<file path="src/rtl/ps2_pkg.sv">
// Shared types and command bytes for the PS/2 host transmit and receive paths.
package ps2_pkg;
   typedef enum logic [2:0] {
      IDLE,
      INHIBIT,
      RTS,
      DATA,
      ACK,
      WAIT_IDLE,
      DONE,
      ERROR
   } ps2_state_t;

   localparam logic [7:0] PS2_CMD_RESET    = 8'hFF;
   localparam logic [7:0] PS2_CMD_SET_LEDS = 8'hED;
   localparam logic [7:0] PS2_CMD_ENABLE   = 8'hF4;
   localparam logic [7:0] PS2_ACK_BYTE     = 8'hFA;
endpackage

</file>
<file path="src/rtl/ps2_line_sync.sv">
// Two-flop synchronizer for the PS/2 clock and data pins with clock falling-edge detect.
// A pin falling edge shows up on clk_fall two cycles later and is acted on at the third edge.
module ps2_line_sync (
   input  logic clk50,
   input  logic rst,
   input  logic clk_pin,
   input  logic dat_pin,
   output logic clk_lvl,
   output logic dat_lvl,
   output logic clk_fall
);
   logic [1:0] clk_sync;
   logic [1:0] dat_sync;
   logic       clk_prev;

   // Idle PS/2 lines float high, so reset to 1 to avoid a false edge out of reset.
   always_ff @(posedge clk50) begin
      if (rst) begin
         clk_sync <= 2'b11;
         dat_sync <= 2'b11;
         clk_prev <= 1'b1;
      end else begin
         clk_sync <= {clk_sync[0], clk_pin};
         dat_sync <= {dat_sync[0], dat_pin};
         clk_prev <= clk_sync[1];
      end
   end

   assign clk_lvl  = clk_sync[1];
   assign dat_lvl  = dat_sync[1];
   assign clk_fall = clk_prev & ~clk_sync[1];
endmodule

</file>
<file path="src/rtl/ps2_host_tx.sv">
// Host-to-device PS/2 command transmitter: inhibit, request-to-send, 11-bit frame, ACK check.
// Lines are driven open-drain via output enables; all outputs are registered.
module ps2_host_tx
   import ps2_pkg::*;
#(
   parameter int INHIBIT_CYCLES = 5000,
   parameter int TIMEOUT_START  = 750000,
   parameter int TIMEOUT_FRAME  = 100000
) (
   input  logic       clk50,
   input  logic       rst,
   input  logic [7:0] cmd_data,
   input  logic       cmd_send,
   output logic       ready,
   output logic       tx_active,
   output logic       done,
   output logic       err_timeout,
   output logic       err_noack,
   input  logic       ps2_clk_in,
   input  logic       ps2_dat_in,
   output logic       ps2_clk_oe,
   output logic       ps2_dat_oe
);
   localparam int MAXP_A = (INHIBIT_CYCLES > TIMEOUT_START) ? INHIBIT_CYCLES : TIMEOUT_START;
   localparam int MAXP   = (MAXP_A > TIMEOUT_FRAME) ? MAXP_A : TIMEOUT_FRAME;
   localparam int CW     = $clog2(MAXP + 1);

   localparam logic [CW-1:0] INH_LAST   = CW'(INHIBIT_CYCLES - 1);
   localparam logic [CW-1:0] START_LAST = CW'(TIMEOUT_START - 1);
   localparam logic [CW-1:0] FRAME_LAST = CW'(TIMEOUT_FRAME - 1);

   ps2_state_t    state;
   logic [CW-1:0] tmr;
   logic [CW-1:0] tmr_inc;
   logic [3:0]    edge_cnt;
   logic [3:0]    edge_nxt;
   logic [7:0]    shift;
   logic          parity;
   logic          rts_rel;
   logic          clk_lvl;
   logic          dat_lvl;
   logic          clk_fall;

   ps2_line_sync u_sync (
      .clk50    (clk50),
      .rst      (rst),
      .clk_pin  (ps2_clk_in),
      .dat_pin  (ps2_dat_in),
      .clk_lvl  (clk_lvl),
      .dat_lvl  (dat_lvl),
      .clk_fall (clk_fall)
   );

   assign tmr_inc  = (tmr == '1) ? tmr : tmr + CW'(1);
   assign edge_nxt = (edge_cnt == 4'hF) ? edge_cnt : edge_cnt + 4'd1;

   always_ff @(posedge clk50) begin
      if (rst) begin
         state       <= IDLE;
         tmr         <= '0;
         edge_cnt    <= '0;
         shift       <= '0;
         parity      <= 1'b0;
         rts_rel     <= 1'b0;
         ready       <= 1'b1;
         tx_active   <= 1'b0;
         done        <= 1'b0;
         err_timeout <= 1'b0;
         err_noack   <= 1'b0;
         ps2_clk_oe  <= 1'b0;
         ps2_dat_oe  <= 1'b0;
      end else begin
         done <= 1'b0;
         unique case (state)
            IDLE: begin
               if (cmd_send && ready) begin
                  shift       <= cmd_data;
                  parity      <= ~^cmd_data;
                  err_timeout <= 1'b0;
                  err_noack   <= 1'b0;
                  ready       <= 1'b0;
                  tx_active   <= 1'b1;
                  ps2_clk_oe  <= 1'b1;
                  ps2_dat_oe  <= 1'b0;
                  tmr         <= '0;
                  edge_cnt    <= '0;
                  state       <= INHIBIT;
               end
            end
            INHIBIT: begin
               if (tmr == INH_LAST) begin
                  ps2_dat_oe <= 1'b1;
                  rts_rel    <= 1'b0;
                  tmr        <= '0;
                  state      <= RTS;
               end else begin
                  tmr <= tmr_inc;
               end
            end
            RTS: begin
               if (!rts_rel) begin
                  ps2_clk_oe <= 1'b0;
                  rts_rel    <= 1'b1;
                  tmr        <= '0;
               end else if (clk_fall) begin
                  ps2_dat_oe <= ~shift[0];
                  shift      <= shift >> 1;
                  edge_cnt   <= 4'd1;
                  tmr        <= '0;
                  state      <= DATA;
               end else if (tmr == START_LAST) begin
                  ps2_dat_oe  <= 1'b0;
                  err_timeout <= 1'b1;
                  done        <= 1'b1;
                  state       <= ERROR;
               end else begin
                  tmr <= tmr_inc;
               end
            end
            DATA, ACK: begin
               // Edge wins over a timer expiry landing in the same cycle.
               if (clk_fall) begin
                  edge_cnt <= edge_nxt;
                  tmr      <= tmr_inc;
                  if (edge_nxt <= 4'd8) begin
                     ps2_dat_oe <= ~shift[0];
                     shift      <= shift >> 1;
                  end else if (edge_nxt == 4'd9) begin
                     ps2_dat_oe <= ~parity;
                  end else if (edge_nxt == 4'd10) begin
                     ps2_dat_oe <= 1'b0;
                     state      <= ACK;
                  end else if (!dat_lvl) begin
                     tmr   <= '0;
                     state <= WAIT_IDLE;
                  end else begin
                     err_noack <= 1'b1;
                     done      <= 1'b1;
                     state     <= ERROR;
                  end
               end else if (tmr == FRAME_LAST) begin
                  ps2_dat_oe  <= 1'b0;
                  err_timeout <= 1'b1;
                  done        <= 1'b1;
                  state       <= ERROR;
               end else begin
                  tmr <= tmr_inc;
               end
            end
            WAIT_IDLE: begin
               if (clk_lvl && dat_lvl) begin
                  done  <= 1'b1;
                  state <= DONE;
               end else if (tmr == FRAME_LAST) begin
                  err_timeout <= 1'b1;
                  done        <= 1'b1;
                  state       <= ERROR;
               end else begin
                  tmr <= tmr_inc;
               end
            end
            DONE, ERROR: begin
               ps2_clk_oe <= 1'b0;
               ps2_dat_oe <= 1'b0;
               ready      <= 1'b1;
               tx_active  <= 1'b0;
               tmr        <= '0;
               state      <= IDLE;
            end
            default: state <= IDLE;
         endcase
      end
   end
endmodule
</file>
<file path="config.mk">
export PLATFORM = ihp-sg13g2
export DESIGN_NAME = ps2_host_tx
export DESIGN_NICKNAME = d
export VERILOG_FILES = /design/src/rtl/ps2_pkg.sv /design/src/rtl/ps2_line_sync.sv /design/src/rtl/ps2_host_tx.sv
export SDC_FILE = /design/constraint.sdc
export NUM_CORES = 1
export LEC_CHECK = 0
export ABC_AREA = 1
export BUFFER_PORTS_ARGS = -buffer_cell sg13g2_buf_2
export CORE_ASPECT_RATIO = 0.6
export CORE_MARGIN = 35
export CORE_UTILIZATION = 55
export CTS_CLUSTER_DIAMETER = 150
export DETAILED_ROUTE_END_ITERATION = 6
export GPL_TIMING_DRIVEN = 0
export PLACE_DENSITY = 0.84
export RECOVER_POWER = 25
export SLEW_MARGIN = 20
export SYNTH_ARGS = -nofsm -noshare
export SYNTH_HDL_FRONTEND = slang
export SYNTH_SLANG_ARGS = --single-unit
</file>
<file path="constraint.sdc">
create_clock -name clk50 -period 1.97 [get_ports clk50]
set_input_delay 0 -clock clk50 [delete_from_list [all_inputs] [get_ports clk50]]
set_output_delay 0 -clock clk50 [all_outputs]
set_load 0.01 [all_outputs]
</file>
== Word-level counts from Yosys, hierarchy flattened ==
Index checks and enable logic that the tools add are counted.

* Register bits: 49
* Bits in latches: 0
* Memory bits (writable): 0
* ROM bits: 0
* Input port bits: 13
* Output and inout bits: 7
* Logic and storage cells: 163
* Memories kept: 0

* $add $sub $neg: 2
* Multiply operators: 0
* Div/mod/pow operators: 0
* $lt $le $gt $ge: 1
* Equal/unequal tests: 35
* Shift operators: 0
* Mux-type cells: 81
* Bitwise gates (word level): 4
* Reductions and logical operators: 24

{| class="wikitable"
|+ Operators with widths
! operator !! count
|-
| 20-bit two-way mux || 13
|-
| 20-bit case mux with 6 select lines || 1
|-
| 20-bit == test (second input constant) || 2
|-
| 8-bit two-way mux || 5
|-
| 1-bit two-way mux || 34
|-
| 3-bit two-way mux || 10
|-
| 2-bit != test (second input constant) || 14
|-
| 8-bit case mux with 3 select lines || 1
|-
| 7-bit AND reduction || 3
|-
| 20-bit by 1-bit adder with 20-bit output (second input constant) || 1
|-
| 20-bit by 13-bit == test with 1-bit output (second input constant) || 1
|-
| 20-bit by 17-bit == test with 1-bit output (second input constant) || 1
|-
| 4-bit two-way mux || 5
|-
| 3-bit case mux with 6 select lines || 1
|-
| 3-bit == test (second input constant) || 4
|-
| 4-bit == test (second input constant) || 3
|-
| 3-bit != test (second input constant) || 4
|-
| 4-bit case mux with 3 select lines || 1
|-
| 6-bit AND reduction || 2
|-
| 1-bit case mux with 2 select lines || 4
|-
| 8-bit XNOR reduction || 1
|-
| 3-bit by 2-bit == test with 1-bit output (second input constant) || 2
|-
| 1-bit case mux with 3 select lines || 2
|-
| 2-bit AND reduction || 3
|-
| other kinds (20) || 29
|}

== Longest topological paths before layout ==
Gate-level depths: netlist of the first run.

* Depth in word-level cells: 8
* Gate-level depth with buffers: 14

== Cells and area by module ==
From an unflattened synthesis of the first run, not the netlist that was laid out.

* Cell total of the unflattened synthesis: 429
* Area, all modules: 5697.1 µm²

{| class="wikitable"
|+ By module, submodules not included
! module !! times used !! cells an instance !! area an instance (µm²) !! sequential area each (µm²)
|-
| ps2_host_tx || 1 || 410 || 5330.6 || 2155.5
|-
| ps2_line_sync || 1 || 19 || 366.5 || 244.9
|}

== Worst setup path before layout of the first run ==
No wires, ideal clock.

* Kind: reg-to-reg
* From: register tmr[0]
* To: register tmr[13]
* Data arrival time: 1685 ps
* Path slack: 159 ps
* Stages on the path, launching flop included: 13
* Path buffers: 2
* Path through: dfrbpq_1 -> nand2_2 -> nor3_2 -> nand4_1 -> nor3_2 -> nand4_1 -> nor3_2 -> nand4_1 -> buf_4 -> buf_16 -> nand2_2 -> nand2_2 -> a21oi_2

* Cells in the longest elaborated chain, start to end: 8
* Elaborated cells between the ends (all ways): 20

{| class="wikitable"
|+ RTL lines
! element !! RTL line !! source
|-
| start, declared || ps2_host_tx.sv:33 || <nowiki>logic [CW-1:0] tmr;</nowiki>
|-
| start signal, assigned || ps2_host_tx.sv:97 || <nowiki>tmr <= tmr_inc;</nowiki>
|-
| start signal, assigned || ps2_host_tx.sv:117 || <nowiki>tmr <= tmr_inc;</nowiki>
|-
| start signal, assigned || ps2_host_tx.sv:124 || <nowiki>tmr <= tmr_inc;</nowiki>
|-
| 20-bit by 1-bit adder with 20-bit output / 20-bit == test (equally long branches) || ps2_host_tx.sv:54 || <nowiki>assign tmr_inc = (tmr == '1) ? tmr : tmr + CW'(1);</nowiki>
|-
| 20-bit two-way mux || ps2_host_tx.sv:54 ||
|-
| 20-bit two-way mux || ps2_host_tx.sv:133 || <nowiki>end else if (!dat_lvl) begin</nowiki>
|-
| 20-bit two-way mux || ps2_host_tx.sv:130 || <nowiki>end else if (edge_nxt == 4'd10) begin</nowiki>
|-
| 20-bit two-way mux || ps2_host_tx.sv:128 || <nowiki>end else if (edge_nxt == 4'd9) begin</nowiki>
|-
| 20-bit two-way mux || ps2_host_tx.sv:125 || <nowiki>if (edge_nxt <= 4'd8) begin</nowiki>
|-
| 20-bit two-way mux || ps2_host_tx.sv:122 || <nowiki>if (clk_fall) begin</nowiki>
|-
| 20-bit case mux with 6 select lines || ps2_host_tx.sv:74 || <nowiki>unique case (state)</nowiki>
|}

Several ways; a longest one is shown, not always the timed one. The select of a mux whose other input is x is not followed.
A chain may end at the register's enable or synchronous reset.

== Final worst setup path of the first run ==
* From: register state[1]
* To: register shift[2]

* Cells in the longest elaborated chain, start to end: 4
* Elaborated cells between the ends (all ways): 13

{| class="wikitable"
|+ RTL lines
! element !! RTL line !! source
|-
| start, declared || ps2_host_tx.sv:32 || <nowiki>ps2_state_t state;</nowiki>
|-
| start signal, assigned || ps2_host_tx.sv:59 || <nowiki>state <= IDLE;</nowiki>
|-
| start signal, assigned || ps2_host_tx.sv:87 || <nowiki>state <= INHIBIT;</nowiki>
|-
| start signal, assigned || ps2_host_tx.sv:95 || <nowiki>state <= RTS;</nowiki>
|-
| 3-bit by 2-bit == test with 1-bit output / 3-bit == test (equally long branches) || ps2_host_tx.sv:74 ||
|-
| 2-bit OR reduction || ps2_host_tx.sv:74 ||
|-
| 2-bit != test (no source line) / 3-bit nonzero test (equally long branches) || -- ||
|-
| 6-bit AND reduction (no source line) || -- ||
|-
| end signal, assigned || ps2_host_tx.sv:77 || <nowiki>shift <= cmd_data;</nowiki>
|-
| end signal, assigned || ps2_host_tx.sv:107 || <nowiki>shift <= shift >> 1;</nowiki>
|-
| end signal, assigned || ps2_host_tx.sv:127 || <nowiki>shift <= shift >> 1;</nowiki>
|-
| end, declared || ps2_host_tx.sv:37 || <nowiki>logic [7:0] shift;</nowiki>
|}

Several ways; a longest one is shown, not always the timed one.

==> flow_results.xml, run 1 <==
<?xml version="1.0" encoding="UTF-8"?>
<metrics>
  <group name="yosys">
    <metric name="synth_simple_gate_area_share" unit="%">30.48</metric>
    <metric name="synth.area.top_cells" unit="">dfrbpq_1 (41%), nand2_1 (9.3%), a21oi_1 (8.7%), nor2_1 (5.5%), inv_1 (4.5%)</metric>
    <metric name="dominant_combinational_cell_family_by_area_after_synthesis" unit="">simple AND/OR/NAND/NOR gates</metric>
    <metric name="synth.lib_cells_used.distinct" unit="">29</metric>
    <metric name="synth.avg_cell_area" unit="um^2">13.55</metric>
    <metric name="synth_compound_gate_area_share" unit="%">15.78</metric>
    <metric name="synth-seq-cells" unit="">49</metric>
    <metric name="syn_inst" unit="">431</metric>
    <metric name="synth_top_area_cell" unit="">dfrbpq_1</metric>
    <metric name="yosys_most_used_dff" unit="">dfrbpq_1</metric>
    <metric name="post_synth_xor_area_fraction" unit="%">4.722</metric>
    <metric name="yosys_warnings" unit="">1</metric>
    <metric name="netlist_area" unit="mm^2">0.005841</metric>
    <metric name="yosys.area.top_type_share" unit="%">41.10</metric>
    <metric name="post_synth_mux_area_share" unit="%">0</metric>
    <metric name="synth_sequential_area_ratio" unit="%">41.10</metric>
  </group>
  <group name="clocking">
    <metric name="cts_htree_levels" unit="">3</metric>
    <metric name="cts_inserted_buffers" unit="">9</metric>
    <metric name="cts.clk_slew.worst_paths" unit="ns">0.05</metric>
    <metric name="clk_root_buffer_cell" unit="">buf_4</metric>
    <metric name="tritoncts" unit="">built</metric>
    <metric name="cts-root-to-sink-buffers" unit="">2</metric>
    <metric name="worstSkewPairLatency" unit="ns">0.24</metric>
    <metric name="cts_num_sinks" unit="">49</metric>
  </group>
  <group name="global_routing">
    <metric name="grt_pass1_wl" unit="um">19750</metric>
    <metric name="grt_pass1_vias" unit="">3243</metric>
    <metric name="global_route.overflow_total" unit="">0</metric>
    <metric name="globalRouteTotalUtil" unit="%">5.541</metric>
    <metric name="top_usage_layer" unit="">Metal2</metric>
    <metric name="metal3_usage" unit="%">10.31</metric>
    <metric name="grt_start_max_net_pins" unit="">9</metric>
    <metric name="grtUsagemetal2" unit="%">11.99</metric>
    <metric name="groute.layer.metal4.usage" unit="%">0</metric>
    <metric name="antenna_found_initial" unit="">0</metric>
  </group>
  <group name="routing">
    <metric name="routed-via-count" unit="">3184</metric>
    <metric name="drt-vias-per-instance" unit="">5.789</metric>
    <metric name="detailedRoute.firstIterationViolations" unit="">205</metric>
    <metric name="detail_route.wirelength" unit="um">12480</metric>
    <metric name="wire_per_inst" unit="um">22.69</metric>
    <metric name="drt_first_pass_iters" unit="">4</metric>
    <metric name="post-route-drc-count" unit="">0</metric>
    <metric name="route.antenna.remaining_nets" unit="">0</metric>
  </group>
  <group name="die">
    <metric name="chipHeight" unit="um">149.8</metric>
    <metric name="core_area" unit="mm^2">0.01005</metric>
    <metric name="fp.dieArea" unit="mm^2">0.03042</metric>
    <metric name="tap-cell-count" unit="">0</metric>
    <metric name="floorplan.die.width" unit="um">203.0</metric>
    <metric name="rows" unit="">20</metric>
    <metric name="io-pin-count" unit="">20</metric>
    <metric name="start_util" unit="%">58.10</metric>
  </group>
  <group name="run">
    <metric name="cap_violations" unit="">0</metric>
  </group>
  <group name="hold_path">
    <metric name="min_from" unit="">cmd_data[1]</metric>
    <metric name="hold_class" unit="">in2reg</metric>
    <metric name="holdPathEnd" unit="">shift[1]</metric>
    <metric name="holdPathStages" unit="">5</metric>
  </group>
  <group name="final_layout">
    <metric name="final_core_util" unit="%">68.84</metric>
    <metric name="antenna_cells_inserted" unit="">0</metric>
    <metric name="post_layout_nonfiller_instances" unit="">550</metric>
    <metric name="num-fill-cells" unit="">535</metric>
    <metric name="area_growth_syn_to_layout" unit="%">18.48</metric>
    <metric name="finish.net_count" unit="">558</metric>
    <metric name="mostFrequentLayoutCell" unit="">nand2_1</metric>
    <metric name="leading_cell_types_in_the_layout_fill_and_taps_excluded" unit="">nand2_1 (75), a21oi_1 (55), inv_1 (52), tiehi (49), dfrbpq_1 (44)</metric>
    <metric name="post_route_cells_drive_above_1_share" unit="%">16.00</metric>
  </group>
  <group name="critical_path">
    <metric name="critical_path.endpoint_type" unit="">flip-flop</metric>
    <metric name="worst_ep_required_time" unit="ns">2.08</metric>
    <metric name="critPathArrivalTime" unit="ns">1.97</metric>
    <metric name="path_buf_inv" unit="">5</metric>
    <metric name="register_to_register_setup_slack" unit="ns">0.11</metric>
    <metric name="timing_worst_setup_path_type" unit="">reg2reg</metric>
    <metric name="worst_r2r_path_depth" unit="">13</metric>
    <metric name="timing.rr.end" unit="">shift[2]</metric>
    <metric name="r2r-start" unit="">state[1]</metric>
    <metric name="crit_path_cell_trace" unit="">nor2_1, nor2_1, buf_2, a21oi_1, and3_2, inv_1, a21oi_2, inv_1, buf_1, buf_2, a21oi_1, a21oi_1, nor2_1</metric>
    <metric name="crit_path_max_fanout" unit="">8</metric>
    <metric name="crit_path_max_delay_family" unit="">buffers and inverters</metric>
    <metric name="crit_path_max_incr_delay" unit="ns">0.23</metric>
    <metric name="setup.worst_path.start" unit="">state[1]</metric>
    <metric name="critical-path-slowest-cell" unit="">dfrbpq_2</metric>
    <metric name="critPathLaunchType" unit="">flip-flop</metric>
  </group>
  <group name="pwr">
    <metric name="power_density" unit="mW/mm^2">451.5</metric>
    <metric name="leakage" unit="nW">222.1</metric>
    <metric name="report.power.total" unit="W">0.003124</metric>
    <metric name="power.internal" unit="W">0.002110</metric>
    <metric name="power.share.switching" unit="%">32.45</metric>
    <metric name="share_seq_of_total_power" unit="%">53.4</metric>
    <metric name="p_sw" unit="W">0.001014</metric>
    <metric name="ir_drop" unit="mV">11.52</metric>
    <metric name="p_comb_share" unit="%">33.3</metric>
    <metric name="clkPwrFrac" unit="%">13.3</metric>
  </group>
  <group name="run_status">
    <metric name="result_of_the_run" unit="">finished, final reports clean</metric>
  </group>
  <group name="timing">
    <metric name="tightestPinTransition" unit="ns">0.2910</metric>
    <metric name="slew_headroom" unit="%">88.39</metric>
    <metric name="timing.final.crit_period" unit="ns">1.858</metric>
    <metric name="final.setup.worst_slack" unit="ns">0.1116</metric>
    <metric name="hold_slack" unit="ns">0.04236</metric>
    <metric name="rsz0062_at_grt" unit="">false</metric>
    <metric name="timing_max_transition_violations_final" unit="">0</metric>
    <metric name="setup_viol" unit="">0</metric>
    <metric name="fanout_violations" unit="">0</metric>
    <metric name="finalHoldViolCount" unit="">0</metric>
    <metric name="timing.final.crit_share" unit="%">94.33</metric>
    <metric name="timing.fmax" unit="MHz">538.1</metric>
    <metric name="final.setup_skew" unit="ns">0.009817</metric>
  </group>
  <group name="place">
    <metric name="place_worst_setup_slack" unit="ns">-0.6884</metric>
    <metric name="gpl.final_weighted_congestion" unit="">0.5108</metric>
    <metric name="dpl.hpwl" unit="um">9642</metric>
    <metric name="dp.cells" unit="">511</metric>
    <metric name="portBuffers" unit="">18</metric>
  </group>
</metrics>
==> stage by stage <==
step | cell area (um^2) | TNS (ns)
final | 6920 | 0
after CTS | 6877 | 0
after floorplan | 6189 | 0
after global routing | 6920 | 0
after global placement | 6352 | -3.152
after detailed placement | 6454 | -9.558
==> worst reg2reg max path, delay by kind of cell (launching register included) <==
family | cells | stage delay (ns)
DFF | 1 | 0.23
AOI/OAI and AO/OA | 4 | 0.38
buffers and inverters | 5 | 0.61
and+or+nand+nor | 4 | 0.53
==> synthesized netlist by cell type (all sizes together) (2+ instances only) <==
master  instances
and2            2
xnor2          18
inv            51
nand4          10
nand2          96
nor4            5
a221oi          3
nand3b          2
buf            11
o21ai          18
dfrbpq         49
nor2           44
nand3          14
nand2b          9
nor3           21
and3            4
a21oi          66
a21o            4
==> flip-flops by register name, indices dropped and copies added, names as in the netlist <==
signal           cells
rts_rel              1
ps2_dat_oe           1
parity               1
done                 1
tmr                 20
u_sync.clk_sync      2
u_sync.clk_prev      1
ready                1
edge_cnt             4
ps2_clk_oe           1
tx_active            1
err_timeout          1
shift                8
err_noack            1
u_sync.dat_sync      2
state                3
==> cell type report <==
| cell class | count | area [um^2] | area share [%] |
|---|---|---|---|
| clock buffer | 9 | 130.6 | 1.888 |
| inverter | 51 | 288.5 | 4.169 |
| buffer | 11 | 174.2 | 2.517 |
| clock inverter | 7 | 38.10 | 0.5506 |
| sequential | 49 | 2410 | 34.82 |
| tie | 49 | 355.6 | 5.139 |
| multi-input combinational | 319 | 3005 | 43.42 |
| timing repair buffer | 55 | 518.9 | 7.499 |
==> routing by layer <==
| layer | vias to the layer above | share of wire [%] | wire length [um] |
|---|---|---|---|
| Metal3 | 116 | 51 | 6341 |
| Metal5 | - | 0.71 | 89 |
| Metal4 | 9 | 4.4 | 551 |
| Metal1 | 1643 | - | - |
| Metal2 | 1416 | 44 | 5496 |
==> how the worst max path moves through the flow <==
stage,end,slack [ns],cells past startpoint
6_report,shift[2],0.11,13
3_3_place_gp,tmr[3],-0.20,12
2_1_floorplan,tmr[13],0.16,12
3_5_place_dp,tmr[4],-0.69,14
5_1_grt,tmr[2],0.008,16
4_1_cts,tmr[16],0.01,20
==> power by group through the flow <==
stage / sequential [W] / clock (W) / combinational [W]
floorplan: 0.00167 / 0 / 0.000668
global placement: 0.00168 / 0 / 0.000896
detailed placement: 0.00168 / 0 / 0.000961
CTS: 0.00166 / 0.000432 / 0.000996
global route: 0.00168 / 0.000466 / 0.00114
finish: 0.00167 / 0.000416 / 0.00104
==> logic make-up after synthesis <==
kind of cell,count (synthesis)
other,1
and+or+nand+nor,208
xor gates and xnor gates,19
buffers and inverters,62
AOI/OAI and AO/OA,92
DFF,49
==> what timing repair did <==
item	4_1_cts	5_1_grt
gates resized for setup	13	17
endpoints found under the setup margin	22	22
setup buffers	19	2
pin swaps	7	9
cloned	0	0
endpoints found under the hold margin	6	0
hold buffers	5	0
Note: power is estimated with default switching activity, not from simulation.
==> run 2, diff against run 1 <==
--- a/config.mk
+++ b/config.mk
@@ -7,6 +7,7 @@
 export LEC_CHECK = 0
 export ABC_AREA = 1
 export BUFFER_PORTS_ARGS = -buffer_cell sg13g2_buf_2
+export CAP_MARGIN = 20
 export CORE_ASPECT_RATIO = 0.6
 export CORE_MARGIN = 35
 export CORE_UTILIZATION = 55
==> constraint.sdc (replaced) <==
create_clock -name clk50 -period 2.1 [get_ports clk50]
set_input_delay 0 -clock clk50 [delete_from_list [all_inputs] [get_ports clk50]]
set_output_delay 0 -clock clk50 [all_outputs]
set_load 0.01 [all_outputs]
==> flow_results.xml, run 2 (synthesis results as in run 1) <==
<?xml version="1.0" encoding="UTF-8"?>
<metrics>
  <group name="run_status">
    <metric name="result_of_the_run" unit="">finished, final reports clean</metric>
  </group>
  <group name="critical_path">
    <metric name="path_buf_inv" unit="">3</metric>
    <metric name="critical_path.endpoint_type" unit="">flip-flop</metric>
    <metric name="crit_path_cell_trace" unit="">nor2_1, nor2_1, nor3_2, inv_1, a21oi_1, nor3_1, nor2_1, buf_4, buf_2, nand2_1, a21oi_1</metric>
    <metric name="worst_ep_required_time" unit="ns">2.21</metric>
    <metric name="critPathLaunchType" unit="">flip-flop</metric>
    <metric name="crit_path_max_fanout" unit="">8</metric>
    <metric name="crit_path_max_delay_family" unit="">simple AND/OR/NAND/NOR gates</metric>
    <metric name="crit_path_max_incr_delay" unit="ns">0.25</metric>
    <metric name="critPathArrivalTime" unit="ns">2.15</metric>
    <metric name="crit_path_frequent_cell" unit="">nor2_1</metric>
    <metric name="timing_worst_setup_path_type" unit="">reg2reg</metric>
    <metric name="critical-path-slowest-cell" unit="">dfrbpq_1</metric>
  </group>
  <group name="timing">
    <metric name="finalHoldViolCount" unit="">0</metric>
    <metric name="timing.final.crit_share" unit="%">97.20</metric>
    <metric name="setup_viol" unit="">0</metric>
    <metric name="tightestPinTransition" unit="ns">0.2997</metric>
    <metric name="timing.fmax" unit="MHz">489.9</metric>
    <metric name="timing_max_transition_violations_final" unit="">0</metric>
    <metric name="fanout_violations" unit="">0</metric>
    <metric name="final.setup_skew" unit="ns">0.009790</metric>
    <metric name="timing.final.crit_period" unit="ns">2.041</metric>
    <metric name="slew_headroom" unit="%">88.05</metric>
    <metric name="hold_slack" unit="ns">0.03946</metric>
    <metric name="setup_tns_final" unit="ns">0</metric>
  </group>
  <group name="pwr">
    <metric name="power_density" unit="mW/mm^2">422.8</metric>
    <metric name="ir_drop" unit="mV">12.28</metric>
    <metric name="report.power.total" unit="W">0.002917</metric>
    <metric name="leakage" unit="nW">223.0</metric>
  </group>
  <group name="die">
    <metric name="chipHeight" unit="um">149.8</metric>
    <metric name="io-pin-count" unit="">20</metric>
    <metric name="fp.dieArea" unit="mm^2">0.03042</metric>
    <metric name="start_util" unit="%">58.10</metric>
    <metric name="floorplan.die.width" unit="um">203.0</metric>
    <metric name="tap-cell-count" unit="">0</metric>
    <metric name="core_area" unit="mm^2">0.01005</metric>
    <metric name="rows" unit="">20</metric>
  </group>
  <group name="clocking">
    <metric name="cts_inserted_buffers" unit="">9</metric>
    <metric name="clk_root_buffer_cell" unit="">buf_4</metric>
    <metric name="cts_num_sinks" unit="">49</metric>
    <metric name="worstSkewPairLatency" unit="ns">0.24</metric>
    <metric name="cts.clk_slew.worst_paths" unit="ns">0.05</metric>
    <metric name="tritoncts" unit="">built</metric>
    <metric name="cts_htree_levels" unit="">3</metric>
    <metric name="cts-root-to-sink-buffers" unit="">2</metric>
  </group>
  <group name="final_layout">
    <metric name="multi_input_comb_area" unit="mm^2">0.003001</metric>
    <metric name="registers.top_by_ff_count" unit="">tmr</metric>
    <metric name="mostFrequentLayoutCell" unit="">nand2_1</metric>
    <metric name="post_layout_nonfiller_instances" unit="">553</metric>
    <metric name="finish.net_count" unit="">561</metric>
    <metric name="num-fill-cells" unit="">536</metric>
    <metric name="layout_top_registers" unit="">tmr (20), shift (8), edge_cnt (4)</metric>
    <metric name="area_growth_syn_to_layout" unit="%">18.14</metric>
    <metric name="largest_register_ffs" unit="">20</metric>
    <metric name="final-seq-area" unit="mm^2">0.002404</metric>
    <metric name="antenna_cells_inserted" unit="">0</metric>
    <metric name="post_route_cells_drive_above_1_share" unit="%">14.10</metric>
    <metric name="leading_cell_types_in_the_layout_fill_and_taps_excluded" unit="">nand2_1 (75), a21oi_1 (55), inv_1 (53), tiehi (49), dfrbpq_1 (47)</metric>
  </group>
  <group name="global_routing">
    <metric name="grt_start_max_net_pins" unit="">9</metric>
    <metric name="globalRouteTotalUtil" unit="%">5.483</metric>
    <metric name="global_route.overflow_total" unit="">0</metric>
    <metric name="grt_pass1_vias" unit="">3212</metric>
    <metric name="grt_pass1_wl" unit="um">19540</metric>
    <metric name="antenna_found_initial" unit="">0</metric>
  </group>
  <group name="routing">
    <metric name="drt_first_pass_iters" unit="">4</metric>
    <metric name="routed-via-count" unit="">3186</metric>
    <metric name="topRoutingLayerUsed" unit="">Metal5</metric>
    <metric name="wl_metal2" unit="um">5542</metric>
    <metric name="wire_per_inst" unit="um">22.75</metric>
    <metric name="post-route-drc-count" unit="">0</metric>
    <metric name="detailedRoute.firstIterationViolations" unit="">227</metric>
    <metric name="metal3_length" unit="um">6363</metric>
    <metric name="drt-vias-per-instance" unit="">5.761</metric>
    <metric name="route.antenna.remaining_nets" unit="">0</metric>
    <metric name="detail_route.wirelength" unit="um">12580</metric>
    <metric name="metal4_length" unit="um">647</metric>
  </group>
  <group name="place">
    <metric name="gpl.final_weighted_congestion" unit="">0.5108</metric>
    <metric name="portBuffers" unit="">18</metric>
    <metric name="dp.cells" unit="">511</metric>
    <metric name="dpl.hpwl" unit="um">9642</metric>
  </group>
  <group name="hold_path">
    <metric name="hold_class" unit="">in2reg</metric>
  </group>
  <group name="run">
    <metric name="cap_violations" unit="">0</metric>
  </group>
</metrics>
run 2: cell types whose count changed in the layout (fill, tap and decap cells not counted), sizes merged:
| cell | previous run | this run |
|---|---|---|
| buf | 69 | 72 |
run 2: stage by stage:
stage,worst slack (ns),util [%],area (um^2)
2_1_floorplan,0.2888,-,6189
3_3_place_gp,-0.07460,63.19,6352
3_5_place_dp,-0.5584,64.21,6454
4_1_cts,0.001903,67.91,6826
5_1_grt,-0.01475,68.65,6900
6_report,0.05878,68.65,6900
run 2: worst reg2reg max path, stage by stage (launching register included):
cell and delay (ns):
dfrbpq_1 0.25, nor2_1 0.14, nor2_1 0.09, nor3_2 0.24, inv_1 0.17, a21oi_1 0.21, nor3_1 0.10, nor2_1 0.22
buf_4 0.18, buf_2 0.17, nand2_1 0.08, a21oi_1 0.07
run 2: final timing paths:
| path | startpoint | endpoint | slack [ns] | cells after the start |
|---|---|---|---|---|
| setup reg to reg | state[1] | tmr[18] | 0.06 | 11 |
| hold / removal | cmd_data[6] | shift[6] | 0.04 | 5 |
| hold reg to reg | u_sync.dat_sync[0] | u_sync.dat_sync[1] | 0.27 | 1 |
| setup / recovery | state[1] | tmr[18] | 0.06 | 11 |
run 2: what timing repair did:
item	4_1_cts	5_1_grt
hold buffers	5	0
setup buffers	15	8
resized for setup	3	14
pin swaps	5	7
endpoints found under the hold margin	6	0
setup endpoints to repair	20	20
run 2: cell type report:
class,instances,area share (%)
repair buffers,58,7.415
clock buffers,9,1.893
flip-flops and latches,49,34.84
clock inverters,7,0.5522
inverters,51,4.155
tie cells,49,5.154
multi-input cells,319,43.49
plain buffers,11,2.498
run 2: power by group:
part	switching [W]	internal (W)	total (W)
Clock	0.000220	0.000168	0.000389
Sequential	0.0000861	0.00148	0.00156
Combinational	0.000640	0.000325	0.000965
Total	0.000947	0.00197	0.00292
run 2: per-layer routing:
layer,vias to the layer above,track usage [%]
Metal3,127,10.23
Metal4,4,0
Metal5,-,0
Metal1,1650,-
Metal2,1405,11.83
==> run 3, diff against run 2 <==
==> constraint.sdc (replaced) <==
create_clock -name clk50 -period 2.1 [get_ports clk50]
set_input_delay 0.105 -clock clk50 [delete_from_list [all_inputs] [get_ports clk50]]
set_output_delay 0.105 -clock clk50 [all_outputs]
set_load 0.01 [all_outputs]
==> flow_results.xml, run 3 (synthesis results as in run 1) <==
<?xml version="1.0" encoding="UTF-8"?>
<metrics>
  <group name="timing">
    <metric name="final.setup_skew" unit="ns">0.01206</metric>
    <metric name="tightestPinTransition" unit="ns">0.3117</metric>
    <metric name="slew_headroom" unit="%">87.57</metric>
    <metric name="timing_max_transition_violations_final" unit="">0</metric>
    <metric name="hold_slack" unit="ns">0.02832</metric>
    <metric name="fanout_violations" unit="">0</metric>
    <metric name="timing.final.crit_period" unit="ns">2.050</metric>
    <metric name="timing.final.crit_share" unit="%">97.64</metric>
    <metric name="setup_viol" unit="">0</metric>
    <metric name="timing.fmax" unit="MHz">487.7</metric>
    <metric name="finalHoldViolCount" unit="">0</metric>
  </group>
  <group name="clocking">
    <metric name="worstSkewPairLatency" unit="ns">0.24</metric>
    <metric name="tritoncts" unit="">built</metric>
    <metric name="cts.clk_slew.worst_paths" unit="ns">0.05</metric>
    <metric name="cts_htree_levels" unit="">3</metric>
    <metric name="cts_num_sinks" unit="">49</metric>
    <metric name="cts-root-to-sink-buffers" unit="">2</metric>
    <metric name="clk_root_buffer_cell" unit="">buf_4</metric>
    <metric name="cts_inserted_buffers" unit="">9</metric>
  </group>
  <group name="global_routing">
    <metric name="grt_pass1_vias" unit="">3194</metric>
    <metric name="grtUsagemetal2" unit="%">11.46</metric>
    <metric name="antenna_found_initial" unit="">0</metric>
    <metric name="globalRouteTotalUtil" unit="%">5.407</metric>
    <metric name="metal3_usage" unit="%">10.24</metric>
    <metric name="grt_start_max_net_pins" unit="">9</metric>
    <metric name="grt_pass1_wl" unit="um">19340</metric>
    <metric name="top_usage_layer" unit="">Metal2</metric>
    <metric name="global_route.overflow_total" unit="">0</metric>
    <metric name="groute.layer.metal4.usage" unit="%">0</metric>
  </group>
  <group name="die">
    <metric name="chipHeight" unit="um">149.8</metric>
    <metric name="fp.dieArea" unit="mm^2">0.03042</metric>
    <metric name="core_area" unit="mm^2">0.01005</metric>
    <metric name="tap-cell-count" unit="">0</metric>
    <metric name="floorplan.die.width" unit="um">203.0</metric>
    <metric name="io-pin-count" unit="">20</metric>
    <metric name="start_util" unit="%">58.10</metric>
    <metric name="rows" unit="">20</metric>
  </group>
  <group name="critical_path">
    <metric name="worst_ep_required_time" unit="ns">2.20</metric>
    <metric name="critPathLaunchType" unit="">flip-flop</metric>
    <metric name="critPathArrivalTime" unit="ns">2.16</metric>
    <metric name="critical_path.endpoint_type" unit="">flip-flop</metric>
    <metric name="crit_path_max_fanout" unit="">8</metric>
    <metric name="timing_worst_setup_path_type" unit="">reg2reg</metric>
  </group>
  <group name="routing">
    <metric name="post-route-drc-count" unit="">0</metric>
    <metric name="detail_route.wirelength" unit="um">12420</metric>
    <metric name="drt-vias-per-instance" unit="">5.796</metric>
    <metric name="routed-via-count" unit="">3188</metric>
    <metric name="route.antenna.remaining_nets" unit="">0</metric>
    <metric name="detailedRoute.firstIterationViolations" unit="">257</metric>
    <metric name="drt_first_pass_iters" unit="">4</metric>
    <metric name="wire_per_inst" unit="um">22.58</metric>
  </group>
  <group name="final_layout">
    <metric name="area_growth_syn_to_layout" unit="%">17.30</metric>
    <metric name="post_route_cells_drive_above_1_share" unit="%">14.18</metric>
    <metric name="layout.cell_area.non_filler" unit="mm^2">0.006851</metric>
    <metric name="largest_register_ffs" unit="">20</metric>
    <metric name="num-fill-cells" unit="">543</metric>
    <metric name="antenna_cells_inserted" unit="">0</metric>
    <metric name="multi_input_comb_area" unit="mm^2">0.003001</metric>
    <metric name="final-seq-area" unit="mm^2">0.002404</metric>
    <metric name="finish.net_count" unit="">558</metric>
    <metric name="layout_top_registers" unit="">tmr (20), shift (8), edge_cnt (4)</metric>
    <metric name="mostFrequentLayoutCell" unit="">nand2_1</metric>
    <metric name="registers.top_by_ff_count" unit="">tmr</metric>
    <metric name="leading_cell_types_in_the_layout_fill_and_taps_excluded" unit="">nand2_1 (75), a21oi_1 (55), inv_1 (53), tiehi (49), dfrbpq_1 (47)</metric>
  </group>
  <group name="hold_path">
    <metric name="hold_class" unit="">in2reg</metric>
  </group>
  <group name="place">
    <metric name="dpl.hpwl" unit="um">9642</metric>
    <metric name="place_area" unit="mm^2">0.006454</metric>
    <metric name="gpl.final_weighted_congestion" unit="">0.5108</metric>
    <metric name="portBuffers" unit="">18</metric>
  </group>
  <group name="run_status">
    <metric name="result_of_the_run" unit="">finished, final reports clean</metric>
  </group>
  <group name="pwr">
    <metric name="power_density" unit="mW/mm^2">426.8</metric>
    <metric name="leakage" unit="nW">224.6</metric>
    <metric name="ir_drop" unit="mV">13.24</metric>
  </group>
  <group name="run">
    <metric name="cap_violations" unit="">0</metric>
  </group>
</metrics>
==> run 3: cell count changes in the layout (fill, tap and decap cells not counted), sizes merged <==
cell,before,now
dlygate4sd3,5,2
==> run 3: stage by stage <==
stage               setup TNS, ns  total power, W  std cells  utilization (%)  worst slack (ns)
finish                          0        0.002924        550            68.16           0.04956
global route             -0.01475        0.003064        550            68.16          -0.01475
CTS                             0        0.002873        543            67.26          0.001903
detailed placement         -6.909        0.002479        511            64.21           -0.5584
global placement          -0.7437        0.002413        497            63.19          -0.07460
floorplan                       0        0.002189        479                -            0.2888
==> run 3: what timing repair did <==
item | 4_1_cts | 5_1_grt
endpoints found under the setup margin | 20 | 20
hold buffers | 1 | 1
gates resized for setup | 3 | 14
endpoints found under the hold margin | 1 | 1
setup buffers | 15 | 8
pin swaps | 5 | 7
==> run 3: worst paths after layout <==
kind,from,to,slack (ns),depth (start not counted)
max,state[1],tmr[18],0.05,11
max reg2reg,state[1],tmr[18],0.05,11
min reg2reg,u_sync.dat_sync[0],u_sync.dat_sync[1],0.27,1
min,ps2_dat_in,u_sync.dat_sync[0],0.03,2
==> run 3: final cells by class <==
class	count	share of cell area, %
multi-input combinational	319	43.80
sequential	49	35.09
timing repair buffer	55	6.753
tie	49	5.191
inverter	51	4.184
buffer	11	2.516
clock buffer	9	1.907
clock inverter	7	0.5561
==> run 3: report_power, final <==
| part | switching [W] | total [W] | internal (W) |
|---|---|---|---|
| combinational | 0.000646 | 0.000968 | 0.000322 |
| clock | 0.000223 | 0.000392 | 0.000168 |
| sequential | 0.0000869 | 0.00156 | 0.00148 |
| total | 0.000956 | 0.00292 | 0.00197 |
==> run 3: layer usage <==
metal / vias to the layer above / share of wire, % / wire (um)
Metal5: - / 0.31 / 39
Metal4: 6 / 4.5 / 565
Metal3: 123 / 51 / 6351
Metal2: 1414 / 44 / 5461
Metal1: 1645 / - / -
==> run 3: critical path, cell delays in order (launching register included) <==
cell and delay [ns]:
dfrbpq_1 0.24, nor2_1 0.14, nor2_1 0.09, nor3_2 0.24, inv_1 0.17, a21oi_1 0.21
nor3_1 0.10, nor2_1 0.22, buf_4 0.18, buf_2 0.17, nand2_1 0.09, a21oi_1 0.08
